--- config.mk ---
export PLATFORM = ihp-sg13g2
export DESIGN_NAME = pipe_hazard_ctrl
export DESIGN_NICKNAME = d
export VERILOG_FILES = /design/src/rtl/pipe_pkg.sv /design/src/rtl/sat_counter.sv /design/src/rtl/pipe_hazard_ctrl.sv
export SDC_FILE = /design/constraint.sdc
export NUM_CORES = 1
export LEC_CHECK = 0
export BUFFER_PORTS_ARGS = -buffer_cell sg13g2_buf_2
export CAP_MARGIN = 10
export CORE_MARGIN = 17
export CORE_UTILIZATION = 50
export CTS_BUF_LIST = sg13g2_buf_4
export DETAILED_ROUTE_END_ITERATION = 12
export PLACE_DENSITY = 0.9
export SLEW_MARGIN = 20
export SYNTH_ARGS = -nofsm -noshare
export SYNTH_HDL_FRONTEND = slang
export SYNTH_SLANG_ARGS = --single-unit
--- constraint.sdc ---
create_clock -name clk -period 1.33 [get_ports clk]
set_clock_uncertainty 0.15 [all_clocks]
set_input_delay 0.0665 -clock clk [delete_from_list [all_inputs] [get_ports clk]]
set_output_delay 0.0665 -clock clk [all_outputs]
set_load 0.01 [all_outputs]
--- src/rtl/pipe_pkg.sv ---
// Shared pipeline types: hazard FSM states, register-field constants and the
// bundle of stage-register enable/flush controls.
package pipe_pkg;

    localparam int REG_W = 5;
    localparam logic [REG_W-1:0] REG_ZERO = '0;

    typedef enum logic [1:0] {
        RUN,
        MEM_WAIT,
        FAULT
    } hz_state_t;

    typedef struct packed {
        logic pc_en;
        logic ifid_en;
        logic ifid_flush;
        logic idex_en;
        logic idex_flush;
        logic exmem_en;
        logic memwb_en;
        logic memwb_flush;
    } pipe_ctrl_t;

    // Uniform pattern: every enable gets en, every flush gets flush.
    function automatic pipe_ctrl_t ctrl_fill(input logic en, input logic flush);
        pipe_ctrl_t c;
        c.pc_en       = en;
        c.ifid_en     = en;
        c.ifid_flush  = flush;
        c.idex_en     = en;
        c.idex_flush  = flush;
        c.exmem_en    = en;
        c.memwb_en    = en;
        c.memwb_flush = flush;
        return c;
    endfunction

endpackage

--- src/rtl/sat_counter.sv ---
// Up-counter with synchronous clear that holds at all-ones instead of wrapping.
module sat_counter #(
    parameter int W = 16
) (
    input  logic         clk,
    input  logic         clr,
    input  logic         inc,
    output logic [W-1:0] count
);

    always_ff @(posedge clk) begin
        if (clr) begin
            count <= '0;
        end else if (inc && (count != '1)) begin
            count <= count + W'(1);
        end
    end

endmodule

--- src/rtl/pipe_hazard_ctrl.sv ---
// Stall/flush controller for the 5-stage pipeline: memory-wait freeze, taken
// branch squash and load-use bubble, plus memory timeout fault and stall count.
//
//   state    | meaning
//   RUN      | normal flow; branch/load-use resolved combinationally
//   MEM_WAIT | data memory still busy; wait_cnt counts freeze cycles
//   FAULT    | memory timed out; pipeline halted until rst
module pipe_hazard_ctrl
    import pipe_pkg::*;
#(
    parameter int MEM_TIMEOUT = 255,
    parameter int CNT_W       = 16
) (
    input  logic             clk,
    input  logic             rst,
    input  logic [REG_W-1:0] id_rs,
    input  logic [REG_W-1:0] id_rt,
    input  logic             ex_memread,
    input  logic [REG_W-1:0] ex_rt,
    input  logic             ex_branch_taken,
    input  logic             mem_req,
    input  logic             mem_ready,
    output logic             pc_en,
    output logic             ifid_en,
    output logic             ifid_flush,
    output logic             idex_en,
    output logic             idex_flush,
    output logic             exmem_en,
    output logic             memwb_en,
    output logic             memwb_flush,
    output logic             fault,
    output logic [CNT_W-1:0] stall_cnt
);

    localparam logic [7:0] WAIT_LAST = 8'(MEM_TIMEOUT - 1);

    hz_state_t  fsm;
    logic [7:0] wait_cnt;
    logic       freeze;
    logic       load_use;
    pipe_ctrl_t ctrl;

    assign freeze   = mem_req & ~mem_ready;
    assign load_use = ex_memread & (ex_rt != REG_ZERO) &
                      ((ex_rt == id_rs) | (ex_rt == id_rt));

    always_comb begin
        ctrl = ctrl_fill(1'b1, 1'b0);
        if (rst) begin
            ctrl = ctrl_fill(1'b0, 1'b1);
        end else if (fsm == FAULT) begin
            ctrl = ctrl_fill(1'b0, 1'b0);
        end else if (freeze) begin
            // MEM/WB keeps clocking but writes a bubble so the stalled
            // instruction does not write back twice.
            ctrl             = ctrl_fill(1'b0, 1'b0);
            ctrl.memwb_en    = 1'b1;
            ctrl.memwb_flush = 1'b1;
        end else if (ex_branch_taken) begin
            ctrl.ifid_flush = 1'b1;
            ctrl.idex_flush = 1'b1;
        end else if (load_use) begin
            ctrl.pc_en      = 1'b0;
            ctrl.ifid_en    = 1'b0;
            ctrl.idex_flush = 1'b1;
        end
    end

    assign pc_en       = ctrl.pc_en;
    assign ifid_en     = ctrl.ifid_en;
    assign ifid_flush  = ctrl.ifid_flush;
    assign idex_en     = ctrl.idex_en;
    assign idex_flush  = ctrl.idex_flush;
    assign exmem_en    = ctrl.exmem_en;
    assign memwb_en    = ctrl.memwb_en;
    assign memwb_flush = ctrl.memwb_flush;

    always_ff @(posedge clk) begin
        if (rst) begin
            fsm      <= RUN;
            wait_cnt <= '0;
            fault    <= 1'b0;
        end else begin
            case (fsm)
                RUN: begin
                    if (freeze) begin
                        fsm      <= MEM_WAIT;
                        wait_cnt <= 8'd1;
                    end else begin
                        wait_cnt <= '0;
                    end
                end
                MEM_WAIT: begin
                    if (freeze) begin
                        wait_cnt <= wait_cnt + 8'd1;
                        if (wait_cnt == WAIT_LAST) begin
                            fsm   <= FAULT;
                            fault <= 1'b1;
                        end
                    end else begin
                        fsm      <= RUN;
                        wait_cnt <= '0;
                    end
                end
                FAULT: begin
                    fault <= 1'b1;
                end
                default: begin
                    fsm      <= RUN;
                    wait_cnt <= '0;
                end
            endcase
        end
    end

    sat_counter #(
        .W(CNT_W)
    ) u_stall_cnt (
        .clk  (clk),
        .clr  (rst),
        .inc  (~ctrl.pc_en & ~rst),
        .count(stall_cnt)
    );

endmodule

### Word-level counts from Yosys, hierarchy flattened

Index checks and enable logic that the tools add are counted.

| storage, ports and cells | value |
|---|---|
| bits of input ports | 21 |
| logic and storage cells | 52 |
| register bits after elaboration | 27 |
| output and inout port bits | 25 |

| cells by class | value |
|---|---|
| bitwise gates (word level) | 9 |
| reduce and logical (&&, ||, !) cells | 6 |
| muxes and demuxes | 21 |
| equal/unequal tests | 10 |
| add/subtract/negate cells | 2 |

Operators with widths:

| kind | count |
|---|---|
| two-way mux 8 bit | 3 |
| case mux 8 bit (3 select lines) | 1 |
| adder 16 x 1 -> 16 bit, second input constant | 1 |
| inequality test 16 bit, second input constant | 1 |
| == test 5 bit | 2 |
| two-way mux 2 bit | 5 |
| adder 8 x 1 -> 8 bit, second input constant | 1 |
| == test 8 bit, second input constant | 1 |
| two-way mux 1 bit | 8 |
| two-way mux 3 bit | 2 |
| inequality test 2 bit, second input constant | 3 |
| case mux 2 bit (3 select lines) | 1 |
| AND reduction 3 bit | 2 |
| nonzero test 5 bit | 1 |
| bitwise AND 1 bit | 4 |
| inverter 1 bit | 4 |
| inequality test 3 bit, second input constant | 1 |
| == test 2 x 1 -> 1 bit, second input constant | 1 |
| == test 2 bit, second input constant | 1 |
| logical NOT 2 bit | 1 |
| case mux 1 bit (2 select lines) | 1 |
| nonzero test 2 bit | 1 |
| logical AND 1 bit | 1 |
| OR 1 bit | 1 |

### Longest topological paths before layout

Gate-level depths: netlist of run 1.

| depth | value |
|---|---|
| depth in word-level cells | 11 |
| gate-level depth with buffers | 8 |

### Modules after synthesis

A second synthesis of run 1 with hierarchy kept.

| unflattened totals | value |
|---|---|
| cells, all modules | 193 |
| area total of the unflattened synthesis | 2964.6 um^2 |

By module, submodules not included:

| module | area each (um^2) | seq. area each (um^2) | times used | cells an instance |
|---|---|---|---|---|
| sat_counter | 1571.3 | 783.8 | 1 | 96 |
| pipe_hazard_ctrl | 1393.3 | 538.9 | 1 | 97 |

### Worst setup path after synthesis of run 1

No wires, ideal clock.

| timing path | value |
|---|---|
| kind | register to register |
| start point | register u_stall_cnt.count[11] |
| end point | register u_stall_cnt.count[4] |
| data arrival time | 1.077 ns |
| data required time | 1.053 ns |
| setup slack | -0.025 ns |
| path buffers | 2 |
| cell stages (with the launch flop) | 9 |
| setup time | 0.127 ns |
| cell sequence | dfrbpq_1 > nand4_1 > nor4_2 > or4_1 > o21ai_1 > buf_4 > buf_8 > a21o_1 > o21ai_1 |

| on the way | value |
|---|---|
| cells in the longest elaborated chain, start to end | 2 |

RTL lines:

| what | line | text |
|---|---|---|
| start, declared | sat_counter.sv:8 | `output logic [W-1:0] count` |
| start signal, assigned | sat_counter.sv:15 | `count <= count + W'(1);` |
| inequality test 16 bit | sat_counter.sv:14 | `end else if (inc && (count != '1)) begin` |
| logical AND 1 bit | sat_counter.sv:14 |  |

No other way between the ends.
A chain may end at the register's enable or synchronous reset.

### Final worst setup path of run 1

| timing path | value |
|---|---|
| start point | register u_stall_cnt.count[9] |
| end point | register u_stall_cnt.count[7] |

Same word-level chain as after synthesis.

==> qor.yml, run 1 <==
critical_path:
  reg2reg_depth: 7
  cp_slowest_cell: "dfrbpq_2"
  cpMostUsedCell: "nand4_1"
  worst_setup_path_start_kind: "register"
  path_max_fanout: 7
  crit_chain: "nand4_1 -> nor4_2 -> or4_1 -> o21ai_1 -> buf_2 -> nand4_1 -> mux2_1"
  critical_path_arrival_ps: 1350
  criticalPathCategory: "register to register"
  cp.required_ps: 1260
  worstSetupEndpointType: "register"
  critical-path-max-stage-delay_ps: 200
route:
  drcViolationCount: 0
  wirelength_mm: 6.559
  drt_iter0_drc: 111
  vias: 1727
  antenna_left: 0
  via_per_inst: 5.330
  first_pass_iters: 4
  wl_per_cell_um: 20.24
cells_and_area:
  final_cells: 324
  final_nets: 344
  syn2layout_area_growth_pct: 35.91
  multi_input_area_um2: 1680
  nFillCells: 295
  antennaDiodeCount: 0
  drive_gt1_share_pct: 29.01
  seqCellArea_um2: 1343
synthesis:
  ys.flop_type: "dfrbpq_1"
  netlist_area_um2: 3103
  seq_area_frac_synth_pct: 42.63
  synth_top_cell_area_share_pct: 42.63
  synth_area_leaders: "dfrbpq_1 43%, a21o_1 4.9%, xor2_1 4.7%"
  yosysMostFrequentCell: "dfrbpq_1"
  synthCells: 203
  synth.avg_cell_area_um2: 15.28
  synth_commonest_cells: "27 x dfrbpq_1, 18 x nor2_1, 15 x o21ai_1"
  ys_seq_elements: 27
  synth_top_cell_by_area: "dfrbpq_1"
  ys_types: 34
  ys_warn_count: 1
clock_network:
  max-clock-path-buffers: 2
  cts_buffers: 5
  cts_max_level: 2
  clock_sinks: 27
  path_clk_slew_ps: 50
  worstSkewPairLatency_ps: 200
  cts-root-buf: "buf_4"
  tritoncts: "done"
global_route:
  grt_max_degree: 9
  grtUsageTotal_pct: 7.416
  first_global_vias: 1787
  overflow: 0
  grt_pass1_wl_mm: 10.60
  antenna_found_initial: 0
timing:
  fin_setup_tns_ps: -421.0
  fmax_mhz: 705.9
  slew_violations: 0
  drv_fanout: 0
  rsz0062_at_grt: "yes"
  setup_viol: 10
  worstMarginPinSlew_ps: 197.5
  slew_headroom_pct: 92.12
  hold_violations: 0
  fin_hold_ws_ps: 20.37
  fin_crit_sh_pct: 106.5
  layout_setup_ws_ps: -86.71
  min_period_ps: 1417
placement:
  dp_hpwl_mm: 5.176
  gp_congestion: 0.4699
  post-place-cells: 308
  numPortBuffers: 45
  place_ws_ps: -73.71
floorplan:
  start_util_pct: 52.45
  fp-row-count: 20
  dieArea_um2: 12720
  die_w_um: 112.8
  core-area_um2: 5915
  io_pins: 46
  dieHeight_um: 112.8
  n_tap_cell: 0
hold_path:
  hold_path.class: "input port to register"
  hold_depth: 3
pwr:
  finalPower_mw: 1.597
  powerDensity_nw_per_um2: 378.8
  leakagePower_nw: 127.8
  vdd_drop_max_uv: 3604
run:
  maxCapViolCount: 0
outcome:
  status: "finished with violations"
  violations: "negative setup slack"
==> power breakdown <==
part	internal (mW)	switching, mW
combinational	0.0772	0.0845
sequential	1.11	0.00279
clock	0.146	0.180
total	1.33	0.267
==> flip-flops by register name (all words and copies together) (netlist names) <==
name	flops
fault	1
fsm	2
wait_cnt	8
u_stall_cnt.count	16
==> metrics by stage <==
step,utilization [%],area (µm²)
global route,71.29,4217
floorplan,-,3295
finish,71.29,4217
global placement,66.41,3928
detailed placement,66.41,3928
CTS,69.79,4128
==> kinds of logic (layout without fill, tap and decap cells) <==
| group | after synthesis | in the layout | share of synthesized area, % |
|---|---|---|---|
| compound gates | 46 | 46 | 15.14 |
| xor+xnor | 11 | 11 | 5.147 |
| buf+inv | 20 | 115 | 5.088 |
| flops | 27 | 27 | 42.63 |
| mux | 5 | 5 | 2.924 |
| other cells | 1 | 27 | 0.2339 |
| simple gates | 93 | 93 | 28.83 |
==> per-layer routing <==
layer   global-route usage [%]  wire length [µm]  up-vias
Metal1                       -                 -      944
Metal5                       0                 0        -
Metal4                       0               186        0
Metal3                   9.151              2234       35
Metal2                   22.18              4137      748
==> path summary, 6_finish.rpt <==
| path | startpoint | to | slack (ps) |
|---|---|---|---|
| worst max register to register | u_stall_cnt.count[9] | u_stall_cnt.count[7] | -90 |
| worst min register to register | fault | fault | 150 |
| worst max-delay path | u_stall_cnt.count[9] | u_stall_cnt.count[7] | -90 |
| worst min-delay path | rst | u_stall_cnt.count[15] | 20 |
==> worst max-delay path, delay by kind of cell, from the launching register on <==
kind | cells | cell delay, ps
DFF | 1 | 200
muxes | 1 | 160
AOI/OAI and AO/OA | 1 | 100
buffers and inverters | 1 | 140
and+or+nand+nor | 4 | 550
==> placed cells by master (no fill, tap or decap), types with 3 or more instances in the layout <==
| cell type | synthesis | routed |
|---|---|---|
| dfrbpq_2 | 0 | 11 |
| xor2_1 | 10 | 10 |
| and2_1 | 6 | 5 |
| o21ai_1 | 15 | 15 |
| nand3_1 | 10 | 10 |
| tiehi | 1 | 27 |
| buf_1 | 5 | 35 |
| a21oi_2 | 0 | 3 |
| a21o_1 | 12 | 12 |
| dfrbpq_1 | 27 | 16 |
| mux2_1 | 5 | 5 |
| nor2b_1 | 7 | 7 |
| nand2b_1 | 7 | 7 |
| nor3_2 | 1 | 4 |
| buf_4 | 2 | 6 |
| a22oi_1 | 5 | 5 |
| and3_1 | 4 | 4 |
| nand2_1 | 8 | 5 |
| inv_1 | 11 | 14 |
| nand4_1 | 7 | 7 |
| nand2_2 | 0 | 3 |
| nor2_1 | 18 | 17 |
| dlygate4sd3_1 | 0 | 3 |
| buf_2 | 1 | 56 |
| nor3_1 | 8 | 5 |
| a21oi_1 | 14 | 11 |
==> area by class of cell <==
class | instances | area share, %
multi-input cells | 155 | 39.85
inverters | 11 | 1.420
clock inverters | 3 | 0.3873
clock buffers | 5 | 1.721
flip-flops and latches | 27 | 31.84
repair buffers | 96 | 20.14
tie cells | 27 | 4.647
==> repair_timing <==
action,4_1_cts,5_1_grt
gates resized for setup,6,24
setup buffers,3,5
hold buffers,3,0
pin swaps,9,18
cloned,0,0
hold endpoints to repair,2,0
setup endpoints to repair,15,18
Power figures use the tool's default switching activity.
==> inputs of run 2 (changes only) <==
- CAP_MARGIN: 10 -> unset
- CORE_UTILIZATION: 50 -> 56
- PLACE_DENSITY: 0.9 -> 0.94
- clock period: 1.33 -> 1.4 ns (I/O delays scaled with it)
==> qor.yml, run 2 (synthesis results as in run 1) <==
outcome:
  status: "finished with violations"
  violations: "negative setup slack"
critical_path:
  cp_num_cells: 7
  reg2reg_to: "u_stall_cnt.count[3]"
  cp.buffers_inverters: 1
  path_max_fanout: 6
  worst_path_dominant_cell_family: "simple AND/OR/NAND/NOR gates"
  worst_setup_path_start_kind: "register"
  critical-path-max-stage-delay_ps: 190
  crit_chain: "nand4_1 -> nor4_2 -> or4_1 -> o21ai_1 -> buf_2 -> and3_1 -> mux2_1"
  r2r_setup_slack_ps: -30
  reg2reg_depth: 7
  criticalPathCategory: "register to register"
  crit_end: "u_stall_cnt.count[3]"
  worstSetupStartpoint: "u_stall_cnt.count[3]"
  regToRegStartpoint: "u_stall_cnt.count[3]"
  cp.required_ps: 1340
  worstSetupEndpointType: "register"
  critical_path_arrival_ps: 1370
  cp_slowest_cell: "dfrbpq_1"
cells_and_area:
  layout_commonest_cell: "buf_2"
  largest_register_ffs: 16
  final_cells: 317
  drive_gt1_share_pct: 23.66
  most-common-layout-cells: "54 x buf_2, 35 x buf_1, 27 x tiehi, 26 x dfrbpq_1, 18 x nor2_1"
  largestRegisters: "u_stall_cnt.count (16), wait_cnt (8), fsm (2)"
  top_register: "u_stall_cnt.count"
  fin_area_um2: 4097
  final_nets: 339
  syn2layout_area_growth_pct: 32.05
  nFillCells: 218
  antennaDiodeCount: 0
clock_network:
  cts_max_level: 2
  cts_buffers: 5
  tritoncts: "done"
  clock_sinks: 27
  worstSkewPairLatency_ps: 200
  cts-root-buf: "buf_4"
  path_clk_slew_ps: 50
  max-clock-path-buffers: 2
global_route:
  grt_max_degree: 9
  use_metal2_pct: 19.15
  grt_pass1_wl_mm: 10.17
  grt_use_metal4_pct: 0
  grtUsageTotal_pct: 7.416
  grt_busiest_layer: "Metal2"
  antenna_found_initial: 0
  metal3_usage_pct: 11.53
  overflow: 0
  first_global_vias: 1800
floorplan:
  io_pins: 46
  die_w_um: 108.4
  dieHeight_um: 108.4
  fp-row-count: 19
  n_tap_cell: 0
  core-area_um2: 5309
  dieArea_um2: 11760
  start_util_pct: 58.44
route:
  wirelength_mm: 6.425
  first_pass_iters: 4
  wl_per_cell_um: 20.27
  antenna_left: 0
  drt_iter0_drc: 98
  vias: 1775
  drcViolationCount: 0
  via_per_inst: 5.599
timing:
  worstMarginPinSlew_ps: 220.8
  fin_setup_tns_ps: -133.0
  rsz0062_at_grt: "yes"
  drv_fanout: 0
  slew_headroom_pct: 91.20
  fmax_mhz: 697.7
  fin_crit_sh_pct: 102.4
  slew_violations: 0
  hold_violations: 0
  min_period_ps: 1433
  setup_viol: 8
  layout_setup_ws_ps: -33.35
placement:
  dp_hpwl_mm: 4.865
  dpl_cell_area_um2: 3868
  numPortBuffers: 45
  gp_congestion: 0.5552
  place_ws_ps: -34.82
  post-place-cells: 301
pwr:
  vdd_drop_max_uv: 4738
  finalPower_mw: 1.506
  leakagePower_nw: 101.7
  powerDensity_nw_per_um2: 367.7
run:
  maxCapViolCount: 0
hold_path:
  hold_path.class: "input port to register"
[run 2: cell count changes in the layout (fill, tap and decap cells not counted), moves of 2 or more]
| cell | delta |
|---|---|
| buf_2 | -2 |
| dfrbpq_1 | +10 |
| inv_1 | -2 |
| dfrbpq_2 | -10 |
| nand2_2 | -2 |
| nand2_1 | +2 |
[run 2: layout make-up]
type                       instances  area, µm²  share of cell area [%]
sequential                        27       1325                   32.33
multi-input combinational        155       1662                   40.57
inverter                          11      59.88                   1.461
tie                               27      196.0                   4.783
timing repair buffer              91      776.6                   18.95
clock inverter                     1      5.443                  0.1329
clock buffer                       5      72.58                   1.771
[run 2: metrics by stage]
| stage | util (%) | hold slack (ps) |
|---|---|---|
| 6_report | 77.17 | 59.75 |
| 5_1_grt | 77.17 | 53.08 |
| 4_1_cts | 75.50 | 50.32 |
| 3_5_place_dp | 72.86 | 147.1 |
| 3_3_place_gp | 72.86 | 133.8 |
| 2_1_floorplan | - | 36.29 |
[run 2: worst min-delay path: stages]
cell	delay, ps
buf_2	60
nor2b_2	90
nor2b_1	90
nand2b_1	40
a21oi_1	30
[run 2: layer usage]
layer | wire length (µm) | vias to the layer above
Metal1 | - | 933
Metal2 | 3395 | 795
Metal3 | 2802 | 45
Metal4 | 218 | 2
Metal5 | 8 | -
[run 2: how the worst min path moves through the flow]
stage | startpoint | to | cells past startpoint
6_report | mem_req | fsm[0] | 5
5_1_grt | mem_req | fsm[0] | 5
4_1_cts | mem_req | fsm[0] | 5
3_5_place_dp | fault | fault | 2
3_3_place_gp | fault | fault | 2
2_1_floorplan | rst | exmem_en | 1
[run 2: where the power goes]
group	internal [mW]	total [mW]	switching (mW)
clock	0.134	0.304	0.169
sequential	1.05	1.05	0.00338
combinational	0.0704	0.150	0.0791
total	1.25	1.51	0.252
[run 2: what timing repair did]
action | 4_1_cts | 5_1_grt
gates cloned | 0 | 0
pin swaps | 4 | 14
setup buffers | 3 | 6
hold buffers | 2 | 0
endpoints found under the setup margin | 5 | 16
endpoints found under the hold margin | 1 | 0
gates resized for setup | 1 | 13
==> inputs of run 3 (changes only) <==
--- a/config.mk
+++ b/config.mk
@@ -12,4 +12,5 @@
 export DETAILED_ROUTE_END_ITERATION = 12
 export PLACE_DENSITY = 0.94
+export SETUP_SLACK_MARGIN = 0.05
 export SLEW_MARGIN = 20
 export SYNTH_ARGS = -nofsm -noshare
--- a/constraint.sdc
+++ b/constraint.sdc
@@ -3,3 +3,3 @@
 set_input_delay 0.07 -clock clk [delete_from_list [all_inputs] [get_ports clk]]
 set_output_delay 0.07 -clock clk [all_outputs]
-set_load 0.01 [all_outputs]
+set_load 0.005 [all_outputs]
==> qor.yml, run 3 (synthesis results as in run 1) <==
timing:
  slew_headroom_pct: 90.71
  drv_fanout: 0
  rsz0062_at_grt: "yes"
  fin_crit_sh_pct: 101.8
  min_period_ps: 1425
  fmax_mhz: 701.6
  layout_setup_ws_ps: -25.28
  slew_violations: 0
  worstMarginPinSlew_ps: 233.0
  setup_viol: 9
  hold_violations: 0
global_route:
  grtUsageTotal_pct: 7.468
  grt_pass1_wl_mm: 10.22
  overflow: 0
  grt_max_degree: 9
  antenna_found_initial: 0
  first_global_vias: 1802
route:
  drcViolationCount: 0
  antenna_left: 0
  first_pass_iters: 4
  via_per_inst: 5.660
  wl_per_cell_um: 20.79
  vias: 1800
  drt_iter0_drc: 137
  wirelength_mm: 6.610
critical_path:
  path_max_fanout: 6
  worstSetupEndpointType: "register"
  cp.required_ps: 1340
  regToRegStartpoint: "u_stall_cnt.count[3]"
  criticalPathCategory: "register to register"
  worst_setup_path_start_kind: "register"
  reg2reg_to: "u_stall_cnt.count[3]"
  reg2reg_depth: 7
  critical_path_arrival_ps: 1360
  r2r_setup_slack_ps: -30
clock_network:
  cts_max_level: 2
  worstSkewPairLatency_ps: 200
  cts-root-buf: "buf_4"
  tritoncts: "done"
  path_clk_slew_ps: 50
  max-clock-path-buffers: 2
  cts_buffers: 5
  clock_sinks: 27
pwr:
  finalPower_mw: 1.501
  leakagePower_nw: 101.0
  powerDensity_nw_per_um2: 365.7
  vdd_drop_max_uv: 3897
hold_path:
  hold_path.class: "input port to register"
  hp-start: "mem_ready"
  hold_depth: 5
  worstHoldEndpoint: "fsm[0]"
cells_and_area:
  largest_register_ffs: 16
  seqCellArea_um2: 1326
  antennaDiodeCount: 0
  most-common-layout-cells: "55 x buf_2, 36 x buf_1, 27 x tiehi, 25 x dfrbpq_1, 18 x nor2_1"
  largestRegisters: "u_stall_cnt.count (16), wait_cnt (8), fsm (2)"
  drive_gt1_share_pct: 24.53
  final_nets: 340
  layout_commonest_cell: "buf_2"
  syn2layout_area_growth_pct: 32.34
  multi_input_area_um2: 1669
  nFillCells: 220
  top_register: "u_stall_cnt.count"
floorplan:
  dieArea_um2: 11760
  fp-row-count: 19
  start_util_pct: 58.44
  die_w_um: 108.4
  core-area_um2: 5309
  n_tap_cell: 0
  io_pins: 46
  dieHeight_um: 108.4
outcome:
  violations: "negative setup slack"
  status: "finished with violations"
placement:
  numPortBuffers: 45
  dp_hpwl_mm: 4.865
  gp_congestion: 0.5552
  place_ws_ps: -34.82
run:
  maxCapViolCount: 0
[run 3: cell count changes in the layout (fill, tap and decap cells not counted), sizes merged]
cell / previous run / this run
buf: 94 / 96
dlygate4sd3: 2 / 1
[run 3: per-layer routing]
metal | share of wire [%] | GRT usage (%) | wire length, µm | vias up
Metal5 | 0 | 0 | 0 | -
Metal4 | 4.6 | 0 | 302 | 0
Metal3 | 43 | 11.53 | 2826 | 46
Metal2 | 53 | 19.39 | 3481 | 816
Metal1 | - | - | - | 938
[run 3: area by class of cell]
class,count,share of cell area (%)
Timing Repair Buffer,92,18.91
Clock inverter,1,0.1326
Inverter,11,1.458
Sequential cell,27,32.30
Tie cell,27,4.772
Clock buffer,5,1.768
Multi-Input combinational cell,155,40.65
[run 3: critical path, cell delays in order (launching register included)]
cell      delay, ps
dfrbpq_1        190
nand4_1         180
nor4_2          180
or4_1           120
o21ai_1         130
buf_2           140
and3_1          100
mux2_1          130
[run 3: report_power, final]
| part | total, mW | internal (mW) | switching [mW] |
|---|---|---|---|
| Combinational | 0.144 | 0.0688 | 0.0755 |
| Sequential | 1.05 | 1.05 | 0.00342 |
| Clock | 0.304 | 0.134 | 0.170 |
| Total | 1.50 | 1.25 | 0.248 |
[run 3: worst max path at each step]
stage                          startpoint  slack [ps]                    end
global placement                 ex_rt[0]           2   u_stall_cnt.count[7]
CTS                  u_stall_cnt.count[1]          -6   u_stall_cnt.count[3]
finish               u_stall_cnt.count[3]         -30   u_stall_cnt.count[3]
floorplan           u_stall_cnt.count[11]          70   u_stall_cnt.count[4]
detailed placement   u_stall_cnt.count[2]         -30  u_stall_cnt.count[14]
global route         u_stall_cnt.count[3]        -140   u_stall_cnt.count[9]
[run 3: what timing repair did]
action                                  CTS  global route
hold endpoints to repair                  1             0
gates resized for setup                   1            16
pin swaps                                 5            15
setup buffers                             4             6
endpoints found under the setup margin   14            17
hold buffers                              1             0
[run 3: stage by stage]
step	TNS [ps]	cell area, µm²	util (%)	instances	hold slack [ps]
2_1_floorplan	0	3291	-	229	30.75
3_3_place_gp	0	3868	72.86	301	133.8
3_5_place_dp	-91.61	3868	72.86	301	147.1
4_1_cts	-5.954	3999	75.32	312	0.9450
5_1_grt	-1692	4106	77.34	318	6.241
6_report	-96.56	4106	77.34	318	12.61
